Note: the PDK is modified. The flow below ran on IHP SG13G2 with a modified .lib file, in which the cells' delays, pin capacitances and power were randomly rescaled. The results are therefore not those of the original IHP SG13G2. The other PDK files (.lef, .gds, wire RC) are unchanged.

[src/rtl/apb_rr_master_arbiter_pkg.sv]
// -----------------------------------------------------------------------------
// apb_rr_master_arbiter_pkg
//   Shared definitions for the round-robin APB master arbiter:
//   - APB transfer FSM state encoding (IDLE / SETUP / ACCESS)
//   - default APB widths and the constant pprot value
//   - helper that sizes the watchdog counter from the TIMEOUT parameter
// -----------------------------------------------------------------------------
package apb_rr_master_arbiter_pkg;

  typedef enum logic [1:0] {
    ST_IDLE   = 2'd0,
    ST_SETUP  = 2'd1,
    ST_ACCESS = 2'd2
  } apb_state_t;

  localparam int         APB_ADDR_W    = 32;
  localparam int         APB_DATA_W    = 32;
  localparam logic [2:0] PPROT_DEFAULT = 3'b000;

  // Width of a counter that must hold values 0..timeout (at least one bit).
  function automatic int wd_cnt_width(input int timeout);
    if (timeout < 2) begin
      return 1;
    end else begin
      return $clog2(timeout + 1);
    end
  endfunction

endpackage

[src/rtl/apb_rr_master_arbiter_arb.sv]
// -----------------------------------------------------------------------------
// apb_rr_arbiter
//   Purely combinational round-robin picker. Searches req_valid starting at
//   rr_ptr and wrapping upward; the first set bit wins.
// Ports
//   req_valid  in   NUM_REQ  per-requester valid
//   rr_ptr     in   IDX_W    highest-priority requester for this search
//   grant_oh   out  NUM_REQ  one-hot grant (all zero when nothing valid)
//   grant_idx  out  IDX_W    index of the granted requester
//   grant_any  out  1        some requester is valid
// -----------------------------------------------------------------------------
module apb_rr_arbiter #(
  parameter int NUM_REQ = 2,
  parameter int IDX_W   = $clog2(NUM_REQ)
) (
  input  logic [NUM_REQ-1:0] req_valid,
  input  logic [IDX_W-1:0]   rr_ptr,
  output logic [NUM_REQ-1:0] grant_oh,
  output logic [IDX_W-1:0]   grant_idx,
  output logic               grant_any
);

  logic [IDX_W:0]   sum;
  logic [IDX_W-1:0] cand;

  // Rotating priority search; sum is one bit wider so the wrap is a single subtract.
  always_comb begin
    grant_oh  = '0;
    grant_idx = '0;
    grant_any = 1'b0;
    sum       = '0;
    cand      = '0;
    for (int i = 0; i < NUM_REQ; i++) begin
      sum = {1'b0, rr_ptr} + (IDX_W+1)'(i);
      if (sum >= (IDX_W+1)'(NUM_REQ)) begin
        sum = sum - (IDX_W+1)'(NUM_REQ);
      end else begin
        sum = sum;
      end
      cand = sum[IDX_W-1:0];
      if (!grant_any && req_valid[cand]) begin
        grant_any = 1'b1;
        grant_idx = cand;
      end else begin
        grant_any = grant_any;
      end
    end
    if (grant_any) begin
      grant_oh[grant_idx] = 1'b1;
    end else begin
      grant_oh = '0;
    end
  end

endmodule

[src/rtl/apb_rr_master_arbiter.sv]
// -----------------------------------------------------------------------------
// apb_rr_master_arbiter
//   Shares one APB master port among NUM_REQ requesters. A round-robin pick in
//   IDLE accepts one command, which is run as a SETUP/ACCESS transfer; the
//   result comes back as a one-cycle rsp_valid pulse to the originator. A
//   watchdog ends ACCESS with an error if pready never arrives.
// Ports
//   clk, rst                        clock, synchronous active-high reset
//   req_valid/ready/write           per-requester handshake and direction
//   req_addr/wdata/strb             packed per-requester command fields
//   rsp_valid                       per-requester response pulse
//   rsp_rdata, rsp_err              shared response payload
//   psel, penable, pwrite, paddr,
//   pwdata, pstrb, pprot            APB master outputs
//   prdata, pready, pslverr         APB slave returns
// -----------------------------------------------------------------------------
module apb_rr_master_arbiter
  import apb_rr_master_arbiter_pkg::*;
#(
  parameter int NUM_REQ = 2,
  parameter int ADDR_W  = APB_ADDR_W,
  parameter int DATA_W  = APB_DATA_W,
  parameter int TIMEOUT = 255
) (
  input  logic                       clk,
  input  logic                       rst,
  input  logic [NUM_REQ-1:0]         req_valid,
  output logic [NUM_REQ-1:0]         req_ready,
  input  logic [NUM_REQ-1:0]         req_write,
  input  logic [NUM_REQ*ADDR_W-1:0]  req_addr,
  input  logic [NUM_REQ*DATA_W-1:0]  req_wdata,
  input  logic [NUM_REQ*DATA_W/8-1:0] req_strb,
  output logic [NUM_REQ-1:0]         rsp_valid,
  output logic [DATA_W-1:0]          rsp_rdata,
  output logic                       rsp_err,
  output logic                       psel,
  output logic                       penable,
  output logic                       pwrite,
  output logic [ADDR_W-1:0]          paddr,
  output logic [DATA_W-1:0]          pwdata,
  output logic [DATA_W/8-1:0]        pstrb,
  output logic [2:0]                 pprot,
  input  logic [DATA_W-1:0]          prdata,
  input  logic                       pready,
  input  logic                       pslverr
);

  localparam int STRB_W    = DATA_W / 8;
  localparam int IDX_W     = $clog2(NUM_REQ);
  localparam int CNT_W     = wd_cnt_width(TIMEOUT);
  localparam int TO_LAST_I = (TIMEOUT > 0) ? TIMEOUT - 1 : 0;
  localparam logic [CNT_W-1:0] TO_LAST = CNT_W'(TO_LAST_I);
  localparam logic             WD_EN   = (TIMEOUT > 0) ? 1'b1 : 1'b0;

  apb_state_t         state;
  apb_state_t         state_next;
  logic [IDX_W-1:0]   rr_ptr;
  logic [IDX_W-1:0]   owner;
  logic [IDX_W-1:0]   grant_idx;
  logic [NUM_REQ-1:0] grant_oh;
  logic               grant_any;
  logic [CNT_W-1:0]   wd_cnt;
  logic               accept;
  logic               finish;
  logic               timed_out;

  apb_rr_arbiter #(
    .NUM_REQ (NUM_REQ),
    .IDX_W   (IDX_W)
  ) u_arb (
    .req_valid (req_valid),
    .rr_ptr    (rr_ptr),
    .grant_oh  (grant_oh),
    .grant_idx (grant_idx),
    .grant_any (grant_any)
  );

  // FSM state register.
  always_ff @(posedge clk) begin
    if (rst) begin
      state <= ST_IDLE;
    end else begin
      state <= state_next;
    end
  end

  // Next-state logic; accept/finish/timed_out qualify the datapath updates.
  always_comb begin
    state_next = state;
    accept     = 1'b0;
    finish     = 1'b0;
    timed_out  = 1'b0;
    case (state)
      ST_IDLE: begin
        if (grant_any) begin
          accept     = 1'b1;
          state_next = ST_SETUP;
        end else begin
          state_next = ST_IDLE;
        end
      end
      ST_SETUP: begin
        state_next = ST_ACCESS;
      end
      ST_ACCESS: begin
        if (pready) begin
          finish     = 1'b1;
          state_next = ST_IDLE;
        end else if (WD_EN && (wd_cnt == TO_LAST)) begin
          // This is the TIMEOUT-th stalled ACCESS cycle.
          finish     = 1'b1;
          timed_out  = 1'b1;
          state_next = ST_IDLE;
        end else begin
          state_next = ST_ACCESS;
        end
      end
      default: begin
        state_next = ST_IDLE;
      end
    endcase
  end

  // Ready is only offered to the granted requester during IDLE.
  always_comb begin
    if (accept) begin
      req_ready = grant_oh;
    end else begin
      req_ready = '0;
    end
  end

  assign psel    = (state != ST_IDLE);
  assign penable = (state == ST_ACCESS);
  assign pprot   = PPROT_DEFAULT;

  // Command latch and round-robin pointer; APB fields hold while idle.
  always_ff @(posedge clk) begin
    if (rst) begin
      pwrite <= 1'b0;
      paddr  <= '0;
      pwdata <= '0;
      pstrb  <= '0;
      owner  <= '0;
      rr_ptr <= '0;
    end else if (accept) begin
      pwrite <= req_write[grant_idx];
      paddr  <= req_addr[grant_idx*ADDR_W +: ADDR_W];
      pwdata <= req_wdata[grant_idx*DATA_W +: DATA_W];
      pstrb  <= req_strb[grant_idx*STRB_W +: STRB_W];
      owner  <= grant_idx;
      rr_ptr <= (grant_idx == IDX_W'(NUM_REQ - 1)) ? '0 : grant_idx + IDX_W'(1);
    end else begin
      pwrite <= pwrite;
      paddr  <= paddr;
      pwdata <= pwdata;
      pstrb  <= pstrb;
      owner  <= owner;
      rr_ptr <= rr_ptr;
    end
  end

  // Watchdog: counts stalled ACCESS cycles, cleared when a command enters SETUP.
  always_ff @(posedge clk) begin
    if (rst) begin
      wd_cnt <= '0;
    end else if (accept) begin
      wd_cnt <= '0;
    end else if ((state == ST_ACCESS) && !pready && !finish) begin
      wd_cnt <= wd_cnt + CNT_W'(1);
    end else begin
      wd_cnt <= wd_cnt;
    end
  end

  // Response registers: one-cycle pulse to the owner, payload held until next end.
  always_ff @(posedge clk) begin
    if (rst) begin
      rsp_valid <= '0;
      rsp_rdata <= '0;
      rsp_err   <= 1'b0;
    end else if (finish) begin
      rsp_valid <= {{(NUM_REQ-1){1'b0}}, 1'b1} << owner;
      rsp_rdata <= (timed_out || pwrite) ? '0 : prdata;
      rsp_err   <= timed_out ? 1'b1 : pslverr;
    end else begin
      rsp_valid <= '0;
      rsp_rdata <= rsp_rdata;
      rsp_err   <= rsp_err;
    end
  end

endmodule
[config.mk]
export PLATFORM = ihp-sg13g2
export DESIGN_NAME = apb_rr_master_arbiter
export DESIGN_NICKNAME = d
export VERILOG_FILES = /design/src/rtl/apb_rr_master_arbiter_pkg.sv /design/src/rtl/apb_rr_master_arbiter_arb.sv /design/src/rtl/apb_rr_master_arbiter.sv
export SDC_FILE = /design/constraint.sdc
export NUM_CORES = 1
export LEC_CHECK = 0
export ABC_AREA = 0
export BUFFER_PORTS_ARGS = -buffer_cell sg13g2_buf_2
export CORE_UTILIZATION = 48
export DETAILED_ROUTE_END_ITERATION = 7
export LIB_FILES = /design/modified/sg13g2_stdcell_typ_1p20V_25C.lib
export PLACE_DENSITY = 0.82
export SLEW_MARGIN = 25
export SYNTH_ARGS = -nofsm -noshare
export SYNTH_HDL_FRONTEND = slang
export SYNTH_SLANG_ARGS = --single-unit
export TNS_END_PERCENT = 20
[constraint.sdc]
create_clock -name clk -period 1.3 [get_ports clk]
set_clock_uncertainty 0.1 [all_clocks]
set_input_delay 0.13 -clock clk [delete_from_list [all_inputs] [get_ports clk]]
set_output_delay 0.13 -clock clk [all_outputs]
set_load 0.005 [all_outputs]
[ihp-sg13g2_excerpts/config.mk]
# Some lines of ihp-sg13g2/config.mk
# The design's config.mk overrides what is set with ?=.
export DONT_USE_CELLS += \
sg13g2_lgcp_1 \
sg13g2_sighold \
sg13g2_slgcp_1 \
sg13g2_dfrbp_2
export IO_PLACER_V ?= Metal2
export IO_PLACER_H ?= Metal3
export MIN_ROUTING_LAYER    ?= Metal2
export MAX_ROUTING_LAYER    ?= Metal5
[ihp-sg13g2_excerpts/tech.lef]
# Some lines of ihp-sg13g2/lef/sg13g2_tech.lef
LAYER Metal1
  TYPE ROUTING ;
  DIRECTION HORIZONTAL ;
  PITCH 0.42 ;
  WIDTH 0.16 ;
END Metal1
LAYER Metal2
  TYPE ROUTING ;
  DIRECTION VERTICAL ;
  PITCH 0.48 ;
  WIDTH 0.20 ;
END Metal2
LAYER Metal3
  TYPE ROUTING ;
  DIRECTION HORIZONTAL ;
  PITCH 0.42 ;
  WIDTH 0.20 ;
END Metal3
LAYER Metal4
  TYPE ROUTING ;
  DIRECTION VERTICAL ;
  PITCH 0.48 ;
  WIDTH 0.20 ;
END Metal4
LAYER Metal5
  TYPE ROUTING ;
  DIRECTION HORIZONTAL ;
  PITCH 0.42 ;
  WIDTH 0.20 ;
END Metal5
# Some lines of ihp-sg13g2/lef/sg13g2_stdcell.lef
SITE CoreSite
  CLASS CORE ;
  SIZE 0.48 BY 3.78 ;
END CoreSite
[ihp-sg13g2_excerpts/setRC.tcl]
# Some lines of ihp-sg13g2/setRC.tcl
# kohm/um and pF/um, for estimates until the routed wires are extracted.
set_layer_rc -layer Metal2 -resistance 2.53519E-03 -capacitance 1.69121E-04
set_layer_rc -layer Metal3 -resistance 1.54329E-03 -capacitance 1.82832E-04
set_layer_rc -layer Metal4 -resistance 6.31424E-04 -capacitance 1.66454E-04
set_layer_rc -layer Metal5 -resistance 6.84051E-04 -capacitance 8.57431E-05
set_wire_rc -signal -resistance 2.07259E-03 -capacitance 1.73072E-04
set_wire_rc -clock -resistance 2.48603E-03 -capacitance 1.44812E-04
[ihp-sg13g2_excerpts/modified/cells.lib]
/* modified .lib (not the original values) */
/* An excerpt, not the whole library; the values are the modified ones that the flow read. Cells:
   for some kinds of gate, the type with the most instances after synthesis of run 1. Some cells of
   the worst setup path after synthesis of run 1 are included. Some of that path's arcs have their
   delay table, with only the index points near the path's slews and loads. Of an arc's conditions,
   only those that set its delay on the path are kept. Further tables are examples, with their first
   few index points only. Everything else is left out. */
/* /design/modified/sg13g2_stdcell_typ_1p20V_25C.lib (modified) */
library (sg13g2_stdcell_typ_1p20V_25C) {
  delay_model : table_lookup;
  capacitive_load_unit (1,pf);
  leakage_power_unit : "1pW";
  time_unit : "1ns";
  voltage_unit : "1V";
  nom_voltage : 1.2;
  power_lut_template (POWER_7x7ds1) {
    variable_1 : input_transition_time;
    variable_2 : total_output_net_capacitance;
  }
  lu_table_template (TIMING_DELAY_7x7ds1) {
    variable_1 : input_net_transition;
    variable_2 : total_output_net_capacitance;
  }
  power_lut_template (passive_POWER_7x1ds1) {
    variable_1 : input_transition_time;
  }
  cell (sg13g2_a21o_1) {
    area : 12.7008;
    pin (X) {
      direction : "output";
      function : "((A1*A2)+B1)";
      timing () {
        related_pin : "A2";
        timing_sense : positive_unate;
        timing_type : combinational;
        when : "!B1";
        cell_fall (TIMING_DELAY_7x7ds1) {
          index_1 ("0.0186, 0.0966, 0.174");
          index_2 ("0.001, 0.0234");
          values ( \
            "0.0864756, 0.141928", \
            "0.113351, 0.16937", \
            "0.132056, 0.189258" \
          );
        }
      }
    }
    pin (A1) {
      direction : "input";
      capacitance : 0.00296216;
      rise_capacitance : 0.00295388;
      fall_capacitance : 0.00297046;
    }
    pin (A2) {
      direction : "input";
      capacitance : 0.00306;
      rise_capacitance : 0.00310802;
      fall_capacitance : 0.00301198;
    }
    pin (B1) {
      direction : "input";
      capacitance : 0.00286848;
      rise_capacitance : 0.0029386;
      fall_capacitance : 0.00279837;
    }
  }
  cell (sg13g2_a22oi_1) {
    area : 10.8486;
    cell_leakage_power : 276.341;
    pin (Y) {
      direction : "output";
      function : "!((A1*A2)+(B1*B2))";
      internal_power () {
        related_pin : "B2";
        rise_power (POWER_7x7ds1) {
          index_1 ("0.0186, 0.0966");
          index_2 ("0.001, 0.0234");
          values ( \
            "0.00349304, 0.00382288", \
            "0.00313559, 0.00351766" \
          );
        }
      }
    }
    pin (A1) {
      direction : "input";
      capacitance : 0.00338293;
      rise_capacitance : 0.00335782;
      fall_capacitance : 0.00340805;
    }
    pin (A2) {
      direction : "input";
      capacitance : 0.0033743;
      rise_capacitance : 0.0034303;
      fall_capacitance : 0.00331832;
    }
    pin (B1) {
      direction : "input";
      capacitance : 0.00331128;
      rise_capacitance : 0.0034608;
      fall_capacitance : 0.00316176;
    }
    pin (B2) {
      direction : "input";
      capacitance : 0.00328678;
      rise_capacitance : 0.00335588;
      fall_capacitance : 0.00321768;
    }
  }
  cell (sg13g2_and2_1) {
    area : 9.072;
    cell_leakage_power : 253.202;
    pin (X) {
      direction : "output";
      function : "(A*B)";
    }
    pin (A) {
      direction : "input";
      capacitance : 0.00226288;
      rise_capacitance : 0.00226449;
      fall_capacitance : 0.00226126;
    }
    pin (B) {
      direction : "input";
      capacitance : 0.00225715;
      rise_capacitance : 0.00230465;
      fall_capacitance : 0.00220964;
    }
  }
  cell (sg13g2_and4_1) {
    area : 14.5152;
    pin (X) {
      direction : "output";
      function : "(A*B*C*D)";
      timing () {
        related_pin : "B";
        timing_sense : positive_unate;
        timing_type : combinational;
        cell_rise (TIMING_DELAY_7x7ds1) {
          index_1 ("0.0186, 0.0966");
          index_2 ("0.001, 0.0234");
          values ( \
            "0.112273, 0.185501", \
            "0.1382, 0.21168" \
          );
        }
      }
    }
    pin (A) {
      direction : "input";
      capacitance : 0.0021091;
      rise_capacitance : 0.0020972;
      fall_capacitance : 0.00212099;
    }
    pin (B) {
      direction : "input";
      capacitance : 0.00222125;
      rise_capacitance : 0.00225193;
      fall_capacitance : 0.00219057;
    }
    pin (C) {
      direction : "input";
      capacitance : 0.00221716;
      rise_capacitance : 0.00225612;
      fall_capacitance : 0.00217819;
    }
    pin (D) {
      direction : "input";
      capacitance : 0.00222424;
      rise_capacitance : 0.00227161;
      fall_capacitance : 0.00217687;
    }
  }
  cell (sg13g2_buf_1) {
    area : 7.2576;
    cell_leakage_power : 145.618;
    pin (X) {
      direction : "output";
      function : "A";
    }
    pin (A) {
      direction : "input";
      capacitance : 0.00271607;
      rise_capacitance : 0.00275128;
      fall_capacitance : 0.00268086;
    }
  }
  cell (sg13g2_buf_2) {
    area : 9.072;
    pin (X) {
      direction : "output";
      function : "A";
      timing () {
        related_pin : "A";
        timing_sense : positive_unate;
        timing_type : combinational;
        cell_rise (TIMING_DELAY_7x7ds1) {
          index_1 ("0.0186, 0.0966");
          index_2 ("0.001, 0.0468");
          values ( \
            "0.044294, 0.0996996", \
            "0.0738716, 0.130131" \
          );
        }
      }
    }
    pin (A) {
      direction : "input";
      capacitance : 0.00314311;
      rise_capacitance : 0.0031956;
      fall_capacitance : 0.00309062;
    }
  }
  cell (sg13g2_dfrbpq_1) {
    area : 48.9888;
    cell_leakage_power : 806.615;
    pin (Q) {
      direction : "output";
      function : "IQ";
      timing () {
        related_pin : "CLK";
        timing_sense : non_unate;
        timing_type : rising_edge;
        cell_rise (TIMING_DELAY_7x7ds1) {
          index_1 ("0.0186, 0.0966, 0.174");
          index_2 ("0.001, 0.0234");
          values ( \
            "0.128176, 0.181676", \
            "0.158984, 0.212956", \
            "0.180033, 0.233905" \
          );
        }
      }
    }
    pin (CLK) {
      direction : "input";
      capacitance : 0.00337901;
      rise_capacitance : 0.00362261;
      fall_capacitance : 0.00309481;
      internal_power () {
        rise_power (passive_POWER_7x1ds1) {
          index_1 ("0.0186, 0.0966");
          values ( \
            "0.0182272, 0.0175898" \
          );
        }
      }
    }
    pin (D) {
      direction : "input";
      capacitance : 0.00173194;
      rise_capacitance : 0.00171963;
      fall_capacitance : 0.00174426;
    }
    pin (RESET_B) {
      direction : "input";
      capacitance : 0.00620573;
      rise_capacitance : 0.00621784;
      fall_capacitance : 0.00619562;
    }
    ff (IQ,IQN) {
      clear : "RESET_B'";
      clocked_on : "CLK";
      next_state : "D";
    }
  }
  cell (sg13g2_inv_1) {
    area : 5.4432;
    cell_leakage_power : 71.1936;
    pin (Y) {
      direction : "output";
      function : "!(A)";
      timing () {
        related_pin : "A";
        timing_sense : negative_unate;
        timing_type : combinational;
        cell_rise (TIMING_DELAY_7x7ds1) {
          index_1 ("0.0186, 0.0966, 0.174");
          index_2 ("0.001, 0.0234, 0.039");
          values ( \
            "0.01748, 0.0721624, 0.108916", \
            "0.0338584, 0.108272, 0.146491", \
            "0.0420404, 0.136876, 0.179551" \
          );
        }
      }
    }
    pin (A) {
      direction : "input";
      capacitance : 0.00312552;
      rise_capacitance : 0.00318193;
      fall_capacitance : 0.00306912;
    }
  }
  cell (sg13g2_nand2_1) {
    area : 7.2576;
    cell_leakage_power : 131.618;
    pin (Y) {
      direction : "output";
      function : "!(A*B)";
      internal_power () {
        related_pin : "B";
        rise_power (POWER_7x7ds1) {
          index_1 ("0.0186, 0.0966, 0.174");
          index_2 ("0.001, 0.0234");
          values ( \
            "0.00247441, 0.00266157", \
            "0.0022809, 0.00248889", \
            "0.00242848, 0.00241066" \
          );
        }
      }
    }
    pin (A) {
      direction : "input";
      capacitance : 0.00253962;
      rise_capacitance : 0.00257632;
      fall_capacitance : 0.00250291;
    }
    pin (B) {
      direction : "input";
      capacitance : 0.00262075;
      rise_capacitance : 0.00272451;
      fall_capacitance : 0.00251698;
    }
  }
  cell (sg13g2_nand4_1) {
    area : 10.8864;
    pin (Y) {
      direction : "output";
      function : "!(A*B*C*D)";
      timing () {
        related_pin : "C";
        timing_sense : negative_unate;
        timing_type : combinational;
        cell_fall (TIMING_DELAY_7x7ds1) {
          index_1 ("0.0186, 0.0966");
          index_2 ("0.001, 0.0234");
          values ( \
            "0.110866, 0.35996", \
            "0.146776, 0.401943" \
          );
        }
      }
    }
    pin (A) {
      direction : "input";
      capacitance : 0.00252651;
      rise_capacitance : 0.00255417;
      fall_capacitance : 0.00249883;
    }
    pin (B) {
      direction : "input";
      capacitance : 0.0026491;
      rise_capacitance : 0.00273414;
      fall_capacitance : 0.00256405;
    }
    pin (C) {
      direction : "input";
      capacitance : 0.00266558;
      rise_capacitance : 0.00276181;
      fall_capacitance : 0.00256935;
    }
    pin (D) {
      direction : "input";
      capacitance : 0.00263942;
      rise_capacitance : 0.00274672;
      fall_capacitance : 0.00253213;
    }
  }
  cell (sg13g2_nor2_1) {
    area : 7.2576;
    cell_leakage_power : 126.873;
    pin (Y) {
      direction : "output";
      function : "!(A+B)";
      timing () {
        related_pin : "A";
        timing_sense : negative_unate;
        timing_type : combinational;
        cell_rise (TIMING_DELAY_7x7ds1) {
          index_1 ("0.0186, 0.0966, 0.174");
          index_2 ("0.001, 0.0234");
          values ( \
            "0.0335583, 0.138334", \
            "0.0524885, 0.163232", \
            "0.0627744, 0.184957" \
          );
        }
      }
    }
    pin (A) {
      direction : "input";
      capacitance : 0.00337515;
      rise_capacitance : 0.00334352;
      fall_capacitance : 0.00340679;
    }
    pin (B) {
      direction : "input";
      capacitance : 0.00324016;
      rise_capacitance : 0.00332197;
      fall_capacitance : 0.00315833;
    }
  }
  cell (sg13g2_o21ai_1) {
    area : 9.072;
    cell_leakage_power : 148.169;
    pin (Y) {
      direction : "output";
      function : "!((A1+A2)*B1)";
      timing () {
        related_pin : "A1";
        timing_sense : negative_unate;
        timing_type : combinational;
        cell_rise (TIMING_DELAY_7x7ds1) {
          index_1 ("0.0186, 0.0966, 0.174");
          index_2 ("0.001, 0.0234");
          values ( \
            "0.100262, 0.33544", \
            "0.143022, 0.384048", \
            "0.170826, 0.425647" \
          );
        }
      }
    }
    pin (A1) {
      direction : "input";
      capacitance : 0.00370871;
      rise_capacitance : 0.0038106;
      fall_capacitance : 0.00360681;
    }
    pin (A2) {
      direction : "input";
      capacitance : 0.00367466;
      rise_capacitance : 0.00388029;
      fall_capacitance : 0.00346903;
    }
    pin (B1) {
      direction : "input";
      capacitance : 0.00353059;
      rise_capacitance : 0.00362958;
      fall_capacitance : 0.0034316;
    }
  }
  cell (sg13g2_or2_1) {
    area : 9.072;
    cell_leakage_power : 180.385;
    pin (X) {
      direction : "output";
      function : "(A+B)";
      timing () {
        related_pin : "A";
        timing_sense : positive_unate;
        timing_type : combinational;
        cell_rise (TIMING_DELAY_7x7ds1) {
          index_1 ("0.0186, 0.0966");
          index_2 ("0.001, 0.0234");
          values ( \
            "0.055803, 0.121118", \
            "0.0925951, 0.158428" \
          );
        }
      }
    }
    pin (A) {
      direction : "input";
      capacitance : 0.00254281;
      rise_capacitance : 0.00253308;
      fall_capacitance : 0.00255254;
    }
    pin (B) {
      direction : "input";
      capacitance : 0.00236603;
      rise_capacitance : 0.00241943;
      fall_capacitance : 0.00231263;
    }
  }
  cell (sg13g2_tiehi) {
    area : 7.2576;
    cell_leakage_power : 116.713;
    pin (L_HI) {
      direction : "output";
      function : "1";
    }
  }
  cell (sg13g2_xor2_1) {
    area : 14.5152;
    cell_leakage_power : 354.849;
    pin (X) {
      direction : "output";
      function : "(A^B)";
      timing () {
        related_pin : "A";
        timing_sense : non_unate;
        timing_type : combinational;
        cell_rise (TIMING_DELAY_7x7ds1) {
          index_1 ("0.0186, 0.0966, 0.174");
          index_2 ("0.001, 0.0234");
          values ( \
            "0.0845657, 0.27456", \
            "0.125769, 0.322224", \
            "0.150984, 0.362347" \
          );
        }
      }
    }
    pin (A) {
      direction : "input";
      capacitance : 0.00551546;
      rise_capacitance : 0.0055811;
      fall_capacitance : 0.0054498;
    }
    pin (B) {
      direction : "input";
      capacitance : 0.00493019;
      rise_capacitance : 0.0050081;
      fall_capacitance : 0.00485227;
    }
  }
}
# results with the modified .lib
## Yosys cells after proc, flatten, opt, wreduce, memory -nomap -nowiden

Index checks and enable logic that the tools add are counted.

| word-level totals | value |
|---|---|
| flip-flop bits (word level) | 116 |
| output and inout bits | 111 |
| word-level logic and storage cells | 72 |
| bits of input ports | 176 |

| cells by class | value |
|---|---|
| bitwise gates (word level) | 1 |
| add/subtract/negate cells | 5 |
| shift-type cells | 4 |
| mux-type cells | 30 |
| $lt $le $gt $ge | 6 |
| reduce and logical (&&, ||, !) cells | 12 |
| equal/unequal tests | 3 |

Operators with widths:

| cell | number |
|---|---|
| $shiftx A64 B7 Y32 | 2 |
| $mux W32 | 1 |
| $mux W1 | 23 |
| $add A8 B1 Y8 const B | 1 |
| $eq A8 B8 Y1 const B | 1 |
| $mux W2 | 4 |
| $shiftx A8 B4 Y4 | 1 |
| $lt A1 B2 Y1 const B | 3 |
| $pmux W2 S3 | 1 |
| $logic_and A1 B1 Y1 | 4 |
| $reduce_or A2 Y1 | 2 |
| $logic_not A1 Y1 | 3 |
| $add A1 B1 Y2 const B | 1 |
| $eq A2 B1 Y1 const B | 1 |
| $eq A2 B2 Y1 const B | 1 |
| $ge A1 B2 Y1 const B | 1 |
| $ge A2 B2 Y1 const B | 1 |
| $logic_not A2 Y1 | 1 |
| $reduce_bool A2 Y1 | 1 |
| $shl A1 B1 Y2 const A | 1 |
| $sub A1 B1 Y1 const B | 2 |
| $add A1 B1 Y1 const B | 1 |
| $demux W1 S1 | 1 |
| $ge A1 B1 Y1 const B | 1 |
| other kinds (2) | 2 |

## Longest topological paths before layout

Gate-level depths: netlist of run 1.

| depth | value |
|---|---|
| depth after elaboration | 14 |
| depth in mapped cells | 7 |
| mapped depth without buffers | 5 |

## Modules after synthesis

A second synthesis of run 1 with hierarchy kept.

| unflattened totals | value |
|---|---|
| cell total of the unflattened synthesis | 610 |
| area, all modules | 10427.3 um^2 |

By module, submodules not included:

| module | area each (um^2) | cells an instance | instances | sequential area each (um^2) |
|---|---|---|---|---|
| apb_rr_master_arbiter | 10378.3 | 604 | 1 | 5682.7 |
| apb_rr_arbiter | 49.0 | 6 | 1 | 0.0 |

## Worst setup path after synthesis of run 1

OpenSTA, ideal clock, no wires.

| path | value |
|---|---|
| kind | reg2reg |
| start point | register wd_cnt[2] |
| end point | register rsp_err |
| arrival time | 814 ps |
| path buffers | 2 |
| setup time | 111 ps |
| clock period less this slack | 1024 ps |
| cell stages (with the launch flop) | 7 |
| data required time | 1089 ps |
| slack | 276 ps |
| cells stage by stage | dfrbpq_1 and4_1 buf_2 nand4_1 buf_2 a21o_1 a221oi_1 |

| between the ends | value |
|---|---|
| longest elaborated chain between the ends | 5 |
| elaborated cells on any way between the ends | 7 |
| those cells by class | eq/ne (1); mux (6) |

RTL lines:

| what | line | RTL |
|---|---|---|
| start, declared | apb_rr_master_arbiter.sv:62 | `logic [CNT_W-1:0] wd_cnt;` |
| start signal, assigned | apb_rr_master_arbiter.sv:170 | `wd_cnt <= wd_cnt + CNT_W'(1);` |
| start signal, assigned | apb_rr_master_arbiter.sv:172 | `wd_cnt <= wd_cnt;` |
| $eq A8 B8 Y1 (*) | apb_rr_master_arbiter.sv:109 | `end else if (WD_EN && (wd_cnt == TO_LAST)) begin` |
| $mux W1 (*) | apb_rr_master_arbiter.sv:109 |  |
| $mux W1 | apb_rr_master_arbiter.sv:106 | `if (pready) begin` |
| $mux W1 | apb_rr_master_arbiter.sv:93 | `case (state)` |
| $mux W1 | apb_rr_master_arbiter.sv:185 | `rsp_err <= timed_out ? 1'b1 : pslverr;` |
| end signal, assigned | apb_rr_master_arbiter.sv:185 |  |
| end signal, assigned | apb_rr_master_arbiter.sv:189 | `rsp_err <= rsp_err;` |
| end, declared | apb_rr_master_arbiter.sv:35 | `output logic rsp_err,` |

Mark *: on every way between the ends. The rest lies on a longest branch, timed or not.
A chain may end at the register's enable or synchronous reset.

## The excerpt's cells in the synthesized netlist of run 1

Cells by type:

| cell type | number | total area (um^2) |
|---|---|---|
| dfrbpq_1 | 116 | 5682.7 |
| nand2_1 | 79 | 573.4 |
| a22oi_1 | 75 | 813.6 |
| o21ai_1 | 55 | 499.0 |
| buf_1 | 36 | 261.3 |
| a21o_1 | 29 | 368.3 |
| buf_2 | 18 | 163.3 |
| nor2_1 | 12 | 87.1 |
| inv_1 | 8 | 43.5 |
| xor2_1 | 7 | 101.6 |
| nand4_1 | 5 | 54.4 |
| and2_1 | 3 | 27.2 |
| and4_1 | 2 | 29.0 |
| or2_1 | 1 | 9.1 |
| tiehi | 1 | 7.3 |
| types not in the excerpt (13) | 124 | 1166.7 |
| total | 571 | 9887.5 |

## Slew, load and delay along the worst setup path after synthesis of run 1

OpenSTA, ideal clock, no wires.

| launch | value |
|---|---|
| kind | reg2reg |
| clock arrival at the launching flip-flop | 0.0000 ns |

Arcs:

| cell type | pins | edges | input slew (ns) | output load (pF) | arc delay (ns) | output arrival (ns) |
|---|---|---|---|---|---|---|
| dfrbpq_1 | CLK->Q | rise->rise | 0.0000 | 0.0128 | 0.1490 | 0.1490 |
| and4_1 | B->X | rise->rise | 0.0513 | 0.0032 | 0.1303 | 0.2794 |
| buf_2 | A->X | rise->rise | 0.0352 | 0.0137 | 0.0660 | 0.3454 |
| nand4_1 | C->Y | rise->fall | 0.0318 | 0.0031 | 0.1403 | 0.4857 |
| buf_2 | A->X | fall->fall | 0.1068 | 0.0198 | 0.0998 | 0.5855 |
| a21o_1 | A2->X | fall->fall | 0.0358 | 0.0095 | 0.1134 | 0.6990 |
| a221oi_1 | A2->Y | fall->rise | 0.0401 | 0.0017 | 0.1147 | 0.8137 |

| at the end point | value |
|---|---|
| arrival time | 0.8137 ns |
| data required time | 1.0893 ns |
| slack | 0.2756 ns |

# results with the modified .lib
==> results_dict.tcl, run 1 <==
set metrics [dict create \
    place_area_um2 13500 \
    stdcell_count 1235 \
    cp_max_fo 8 \
    routed_wirelength_um 47500 \
    floorplan.tapcells 0 \
    cts-htree-levels 5 \
    place.gp.congestion 0.603 \
    clk_path_buf_depth 3 \
    timing.fmax_ghz 0.715 \
    rsz0062_at_grt "yes" \
    worstPathRequired_ns 1.39 \
    synth_cell_types 28 \
    die_area_um2 31900 \
    yosys.area.top_type "dfrbpq_1" \
    violations "fanout limit, setup timing" \
    cts-buffers-inserted 49 \
    synth_compound_area_share_pct 23.8 \
    die_w_um 179 \
    regToRegStartpoint "state[0]" \
    worstPathArrival_ns 1.48 \
    crit_chain "dlygate4sd3_1, buf_2, inv_1, and4_2, buf_1, buf_1, nand2_1, nand2_1" \
    fin_tns_setup_ns -0.290 \
    tightest_slew_ns 0.274 \
    r2r_slack_ns -0.09 \
    power_density_nw_per_um2 996 \
    yosysWarnings 1 \
    setup.worst_path.start "rst" \
    ys_seq_area_share_pct 57.5 \
    drt_pass1_iterations 5 \
    tritoncts "built" \
    clk_latency_ns 0.30 \
    drc_errors 0 \
    grt_pass1_wl_um 61700 \
    yosys_register_bits 116 \
    synthXorXnorAreaFrac_pct 1.03 \
    hold_viol 0 \
    critPathMaxStageDelay_ns 0.30 \
    synth.area.top_cells "dfrbpq_1 (57%), a22oi_1 (8.2%), a21oi_1 (6.6%), nand2_1 (5.8%), o21ai_1 (5.0%)" \
    io_buffers 283 \
    regArea_um2 5680 \
    synth-simple-area-share_pct 12.5 \
    routed_via_density 6.75 \
    cts_sinks 116 \
    fp-row-count 37 \
    clk_pin_slew_worst_paths_ns 0.02 \
    synth_top_area_share_pct 57.5 \
    criticalPathCategory "in -> reg" \
    synth_ff_type "dfrbpq_1" \
    setup_ws_ns -0.0979 \
    drive_gt1_share_pct 30.4 \
    grt_overflow 0 \
    leakagePower_nw 561 \
    fillers 466 \
    place_inst 996 \
    cts_root_buf "buf_8" \
    holdCritStartpoint "req_addr[23]" \
    path_buf_inv 5 \
    drv_fanout 1 \
    period_share_pct 108 \
    grtUsageTotal_pct 17.8 \
    drv_slew 0 \
    hp-class "in -> reg" \
    max_slew_margin_pct 89.1 \
    syn2layout_area_growth_pct 80.9 \
    status "complete, but fails checks" \
    hpwlAfterDp_um 21600 \
    grt_pass1_vias 7543 \
    first_iter_violations 1087 \
    crit_slowest_cell "dlygate4sd3_1" \
    initial_utilization_pct 49.4 \
    start_kind "input port" \
    multi_input_area_um2 3730 \
    syn_inst 571 \
    ant_nets 0 \
    nets 1401 \
    postSynthAreaPerCell_um2 17.3 \
    syn-cell-area_um2 9890 \
    setup_viol 13 \
    fin_crit_ns 1.40 \
    synth_comb_area_leader "compound AO/OA/AOI/OAI gates" \
    drv_cap 0 \
    core_area_um2 20000 \
    fin_area_um2 17900 \
    synthMuxAreaShare_pct 0 \
    antenna_found_initial 0 \
    post-place-ws_ns 0.145 \
    critical_path.endpoint_type "flip-flop" \
    ioPinCount 287 \
    wl_per_cell_um 38.5 \
    routed-via-count 8337 \
    post-route-util_pct 89.5 \
    grt_max_degree 17 \
    critical-path-top-delay-family "buffers and inverters" \
    die_h_um 179 \
    power.ir.vdd_worst_mv 12.1 \
    antenna_cells 0 \
]
[worst paths after layout]
path	to	depth (start not counted)
setup reg to reg	pwdata[28]	7
setup / recovery	pwdata[28]	8
hold / removal	paddr[23]	4
hold reg to reg	rsp_valid[0]	1
[synthesized netlist by cell type (2+ instances only)]
cell type  number
nand3_1        36
nor2_1         12
a21o_1         29
nor3_1          3
o21ai_1        55
a21oi_1        72
inv_1           8
buf_1          36
nand2b_1        2
buf_2          18
nand2_1        79
nand4_1         5
and2_1          3
and4_1          2
nor2b_1         2
a22oi_1        75
xor2_1          7
dfrbpq_1      116
buf_4           2
[power breakdown]
group          internal, mW  switching (mW)
Clock                  5.31            1.86
Sequential             8.61           0.163
Combinational          1.04           0.826
[timing repair]
action,4_1_cts,5_1_grt
pin swaps,0,6
setup buffers,0,16
gates resized for setup,1,20
setup endpoints to repair,1,36
hold buffers,162,1
hold endpoints to repair,99,1
[cell type report]
cell class	count	area share [%]
flip-flops and latches	116	31.8
inverters	9	0.314
clock buffers	61	9.01
repair buffers	542	33.2
tie cells	119	4.83
multi-input cells	388	20.9
[layout by cell type (no fill, tap or decap)]
cell type,instances
buf_2,307
dlygate4sd3_1,162
tiehi,116
dfrbpq_1,115
buf_1,84
a22oi_1,75
nand2_1,72
a21oi_1,72
o21ai_1,55
nand3_1,36
buf_8,33
a21o_1,29
buf_16,16
nor2_1,12
inv_1,7
nand2_2,7
xor2_1,7
nand4_1,5
and2_1,3
tielo,3
nand2b_2,2
nor2b_1,2
nor3_2,2
and4_2,2
nor3_1,2
nor2_2,1
inv_2,1
and3_2,1
inv_4,1
nor4_2,1
or2_1,1
a221oi_1,1
buf_4,1
dfrbpq_2,1
[tightest hold or removal path: cells and delay by family]
family	cells	cell delay (ns)
AOI/OAI and AO/OA	3	0.20
buffers and inverters	1	0.05
[logic make-up after synthesis]
group | Yosys count
compound gates | 232
simple gates | 149
flops | 116
buf+inv | 65
xor+xnor | 7
other cells | 2
[registers in the layout, summed over array words and instances, names as in the netlist, 2 cells and up]
register / cells
rsp_valid: 2
pwdata: 32
wd_cnt: 8
state: 2
pstrb: 4
paddr: 32
rsp_rdata: 32
[metal layers]
layer	part of all wire, %	wire length [µm]	vias up	global-route usage, %
Metal1	-	-	3356	-
Metal2	44	20900	3958	46.4
Metal3	38	18100	994	23.8
Metal4	17	8230	29	3.65
Metal5	0.43	204	-	0.135
[metrics by stage]
stage	total power [mW]	hold slack [ns]
floorplan	9.26	0.103
global placement	9.93	0.113
detailed placement	9.96	0.119
CTS	17.3	0.00837
global route	18.0	0.0403
finish	17.8	0.0329
(Power assumes the default switching activity.)
==> inputs of run 2 (changes only) <==
- clock period: 1.3 -> 1.6 ns (I/O delays scaled with it)
# results with the modified .lib
==> run 2 against run 1 <==
The flow finishes with violations (fanout limit); register-to-register slack better by 0.11 ns; combinational power down 26%; largest power group unchanged; critical path type is now reg -> reg; highest routed layer unchanged; routed wire length down 21%; critical endpoint is now paddr[21].
==> results_dict.tcl, run 2 (synthesis results as in run 1) <==
set metrics [dict create \
    status "complete, but fails checks" \
    violations "fanout limit" \
    drv_cap 0 \
    power_density_nw_per_um2 836 \
    ant_nets 0 \
    hold_path_depth 4 \
    cts_root_buf "buf_8" \
    holdWs_ns 0.00335 \
    worstPathArrival_ns 1.67 \
    routed_via_density 6.10 \
    leakagePower_nw 609 \
    critPathMaxStageDelay_ns 0.32 \
    mostFrequentLayoutCell "buf_2" \
    crit_chain "nand2b_1, nand2_1, buf_1, buf_1, o21ai_1, dlygate4sd3_1, a21oi_1" \
    clk_pin_slew_worst_paths_ns 0.02 \
    die_h_um 179 \
    fin_crit_ns 1.58 \
    worstPathRequired_ns 1.69 \
    seqPwrFrac_pct 49.9 \
    clk_latency_ns 0.30 \
    p_int_mw 12.1 \
    drive_gt1_share_pct 30.3 \
    start_kind "flip-flop" \
    power.ir.vdd_worst_mv 28.3 \
    grtUsageTotal_pct 15.5 \
    clk_path_buf_depth 3 \
    criticalPathCategory "reg -> reg" \
    antenna_cells 0 \
    reg2regPathDepth 7 \
    critical_path.endpoint_type "flip-flop" \
    fillers 619 \
    postCtsSetupBuffers 0 \
    cts-buffers-inserted 49 \
    grt_overflow 0 \
    holdCritStartpoint "pready" \
    timing.fmax_ghz 0.632 \
    rsz0062_at_grt "yes" \
    clkPwrFrac_pct 40.4 \
    worst_path_most_repeated_cell "buf_1" \
    io_buffers 283 \
    ioPinCount 287 \
    regArea_um2 5680 \
    setup.worst_path.start "rr_ptr" \
    grt_pass1_vias 7009 \
    cts_sinks 116 \
    top_regs "paddr: 32 flops, pwdata: 32 flops, rsp_rdata: 32 flops" \
    drc_errors 0 \
    routed-via-count 7150 \
    antenna_found_initial 0 \
    max_slew_margin_pct 86.0 \
    place_inst 989 \
    tritoncts "built" \
    tightest_slew_ns 0.352 \
    cts-htree-levels 5 \
    power_mw 14.2 \
    hp-class "in -> reg" \
    hpwlAfterDp_um 21600 \
    nets 1339 \
    wl_per_cell_um 32.0 \
    layout_common_cells "buf_2 (300), dlygate4sd3_1 (123), dfrbpq_1 (116), tiehi (116), nand2_1 (78)" \
    post-place-ws_ns 0.359 \
    core_area_um2 20000 \
    initial_utilization_pct 49.4 \
    floorplan.tapcells 0 \
    r2r-end "paddr[21]" \
    period_share_pct 98.9 \
    regToRegStartpoint "rr_ptr" \
    setup_ws_ns 0.0171 \
    comb_power_share_pct 9.8 \
    swShare_pct 14.9 \
    setup_viol 0 \
    fp-row-count 37 \
    cp_max_fo 8 \
    drt_pass1_iterations 4 \
    crit_slowest_cell "dlygate4sd3_1" \
    fin_tns_setup_ns 0 \
    p_sw_mw 2.12 \
    first_iter_violations 660 \
    routed_wirelength_um 37600 \
    multi_input_area_um2 3690 \
    drv_slew 0 \
    stdcell_count 1173 \
    syn2layout_area_growth_pct 72.2 \
    grt_pass1_wl_um 54700 \
    grt_max_degree 17 \
    worstHoldEndpoint "state[1]" \
    r2r_slack_ns 0.02 \
    drv_fanout 1 \
    place.gp.congestion 0.606 \
    die_w_um 179 \
    hold_viol 0 \
    die_area_um2 31900 \
]
[run 2: metal layers]
metal | track usage (%) | routed length (µm) | vias to the layer above
Metal4 | 2.44 | 3520 | 14
Metal5 | 0 | 97 | -
Metal3 | 21.5 | 15200 | 470
Metal2 | 40.6 | 18700 | 3445
Metal1 | - | - | 3221
[run 2: worst max-delay path, delay by kind of cell (launching register included)]
kind | cells | cell delay, ns
buffers and inverters | 3 | 0.69
AND/OR/NAND/NOR | 2 | 0.29
flip-flops | 1 | 0.17
AO/OA/AOI/OAI | 2 | 0.22
[run 2: area by class of cell]
cell class	instances	share of cell area, %
clock buffer	61	9.47
sequential	116	33.4
multi-input combinational	388	21.7
tie	119	5.07
inverter	9	0.320
timing repair buffer	480	30.1
[run 2: what timing repair did]
item / 4_1_cts / 5_1_grt
endpoints found under the hold margin: 78 / 0
endpoints found under the setup margin: 0 / 29
hold buffers: 123 / 0
resized for setup: 0 / 4
[run 2: power by group through the flow]
stage / Clock, mW / Sequential [mW] / Combinational [mW]
after floorplan: 0 / 7.11 / 0.415
after global placement: 0 / 7.12 / 0.937
after detailed placement: 0 / 7.13 / 0.950
after CTS: 5.69 / 7.09 / 1.29
after global routing: 5.91 / 7.12 / 1.47
final: 5.75 / 7.11 / 1.39
[run 2: per-stage QoR]
stage | instance area, µm² | util, %
2_1_floorplan | 10700 | -
6_report | 17000 | 85.1
5_1_grt | 17000 | 85.1
3_3_place_gp | 13400 | 67.0
4_1_cts | 17000 | 85.1
3_5_place_dp | 13400 | 67.0
[run 2: worst max path at each step]
stage	endpoint	slack, ns	depth (start not counted)
3_3_place_gp	pwdata[6]	0.36	6
3_5_place_dp	pwdata[18]	0.36	6
5_1_grt	paddr[1]	-0.03	7
2_1_floorplan	rsp_err	0.58	6
6_report	paddr[21]	0.02	7
4_1_cts	pwdata[18]	0.05	8
==> inputs of run 3 (changes only) <==
- CORE_UTILIZATION: 48 -> 49
- PLACE_DENSITY: 0.82 -> 0.83
- SYNTH_HIERARCHICAL: default -> 1
# results with the modified .lib
==> run 3 against run 2 <==
The flow still finishes with violations (fanout limit); combinational power decreased by 11%; synthesized cell count increased by 6.8%; setup slack better by 0.081 ns; first-iteration DRC count down 56%; global-route usage shrank 3.9 points; clock power down 2%; critical path depth decreased by 1; routed wire length fell by 23%; final cell count shrank 4.4%; non-clock buffer count is 99 lower; hold slack improved by 0.015 ns; critical endpoint is now rsp_rdata[10]; largest cell class unchanged; highest routed layer is now Metal4.
==> results_dict.tcl, run 3 <==
set metrics [dict create \
    status "complete, but fails checks" \
    violations "fanout limit" \
    ant_nets 0 \
    reg2regPathDepth 6 \
    io_buffers 283 \
    hold_viol 0 \
    period_share_pct 93.8 \
    drv_fanout 1 \
    worst_path_most_repeated_cell "buf_1" \
    synth.top_cells.by_count "nor2_1 (152), dfrbpq_1 (116), nor3_1 (73)" \
    post-place-ws_ns 0.172 \
    cts-buffers-inserted 49 \
    setup_ws_ns 0.0985 \
    fp-row-count 38 \
    crit_slowest_cell "nand4_1" \
    drc_errors 0 \
    leakagePower_nw 758 \
    grt_pass1_wl_um 43400 \
    synth_cell_types 26 \
    worstPathArrival_ns 1.58 \
    critPathMaxStageDelay_ns 0.23 \
    syn-cell-area_um2 10400 \
    hold_path_depth 4 \
    yosys_register_bits 116 \
    yosys.area.top_type "dfrbpq_1" \
    yosysWarnings 4 \
    cts-htree-levels 5 \
    first_iter_violations 293 \
    drv_slew 0 \
    r2r_slack_ns 0.1 \
    multi_input_area_um2 4020 \
    clk_latency_ns 0.30 \
    critical_path.endpoint_type "flip-flop" \
    start_kind "flip-flop" \
    postSynthAreaPerCell_um2 17.1 \
    cts_root_buf "buf_8" \
    power_density_nw_per_um2 872 \
    fillers 839 \
    timing.fmax_ghz 0.666 \
    max_slew_margin_pct 87.5 \
    antenna_found_initial 0 \
    clk_pin_slew_worst_paths_ns 0.02 \
    cts_resized 0 \
    routed_via_density 5.15 \
    layout_common_cells "buf_2 (298), nor2_1 (152), dfrbpq_1 (116), tiehi (116), nor3_1 (73)" \
    grt_max_degree 17 \
    regArea_um2 5680 \
    hp-class "in -> reg" \
    synth.area.top_cells "dfrbpq_1 (54%), mux2_1 (12%), nor2_1 (11%), nor3_1 (6.4%), o21ai_1 (3.0%)" \
    die_w_um 181 \
    postCtsSetupBuffers 0 \
    die_h_um 181 \
    tritoncts "built" \
    holdWs_ns 0.0184 \
    drt_pass1_iterations 5 \
    wl_per_cell_um 25.7 \
    power.ir.vdd_worst_mv 5.69 \
    rsz0062_at_grt "no" \
    routed-via-count 5773 \
    drv_cap 0 \
    routed_wirelength_um 28900 \
    criticalPathCategory "reg -> reg" \
    place.gp.congestion 0.597 \
    antenna_cells 0 \
    mostFrequentLayoutCell "buf_2" \
    top_regs "paddr: 32 flops, pwdata: 32 flops, rsp_rdata: 32 flops" \
    setup_viol 0 \
    drive_gt1_share_pct 31.2 \
    die_area_um2 32700 \
    ys_seq_area_share_pct 54.5 \
    synth_ff_type "dfrbpq_1" \
    cts_sinks 116 \
    hpwlAfterDp_um 20900 \
    ioPinCount 287 \
    crit_chain "and4_1, nand4_1, a22oi_1, buf_1, buf_1, o21ai_1" \
    cp_max_fo 8 \
    fin_tns_setup_ns 0 \
    floorplan.tapcells 0 \
    syn2layout_area_growth_pct 53.6 \
    grt_pass1_vias 6095 \
    syn_inst 610 \
    fin_crit_ns 1.50 \
    grtUsageTotal_pct 11.7 \
    synth_most_common_cell "nor2_1" \
    core_area_um2 20900 \
    initial_utilization_pct 49.9 \
    nets 1287 \
    tightest_slew_ns 0.312 \
    clk_path_buf_depth 3 \
    worstPathRequired_ns 1.68 \
    synth_top_area_share_pct 54.5 \
    grt_overflow 0 \
]
[run 3: logic make-up after synthesis]
kind of cell,count (synthesis),share of synthesized area [%]
simple gates,288,22.1
xor+xnor,7,0.974
compound gates,40,3.51
flops,116,54.5
mux,69,12.0
buf+inv,88,6.80
other cells,2,0.139
[run 3: layout make-up]
cell class	count	area share, %
tie cells	119	5.39
repair buffers	381	22.6
flip-flops and latches	116	35.5
clock buffers	61	10.1
inverters	40	1.37
multi-input cells	404	25.1
[run 3: stage by stage]
| step | util [%] | cell area (µm²) | power (mW) | cells |
|---|---|---|---|---|
| detailed placement | 66.2 | 13800 | 8.25 | 1025 |
| global route | 76.7 | 16000 | 14.3 | 1121 |
| finish | 76.7 | 16000 | 14.0 | 1121 |
| floorplan | - | 11300 | 7.70 | 727 |
| global placement | 66.2 | 13800 | 8.23 | 1025 |
| CTS | 76.6 | 16000 | 14.0 | 1120 |
[run 3: critical path: cells and delay by family (launching register included)]
family          cells  cell delay [ns]
simple gates        2             0.40
buf+inv             2             0.36
flops               1             0.18
compound gates      2             0.34
[run 3: power breakdown]
part,switching [mW],total [mW],internal (mW)
logic,0.541,1.24,0.697
clock network,1.35,5.66,4.31
registers,0.0880,7.08,6.99
[run 3: per-layer routing]
| metal | GRT usage, % | wire length [µm] |
|---|---|---|
| Metal2 | 32.0 | 16300 |
| Metal3 | 16.2 | 11500 |
| Metal4 | 0.479 | 1120 |
| Metal5 | 0 | 0 |
[run 3: path summary, 6_finish.rpt]
check                                  start            end
worst min register to register         owner   rsp_valid[0]
worst max register to register     wd_cnt[1]  rsp_rdata[10]
worst max-delay path               wd_cnt[1]  rsp_rdata[10]
worst min-delay path            req_addr[14]      paddr[14]
[run 3: repair_timing]
item                       CTS  global route
hold buffers                34             1
setup endpoints to repair    0             0
hold endpoints to repair    33             1
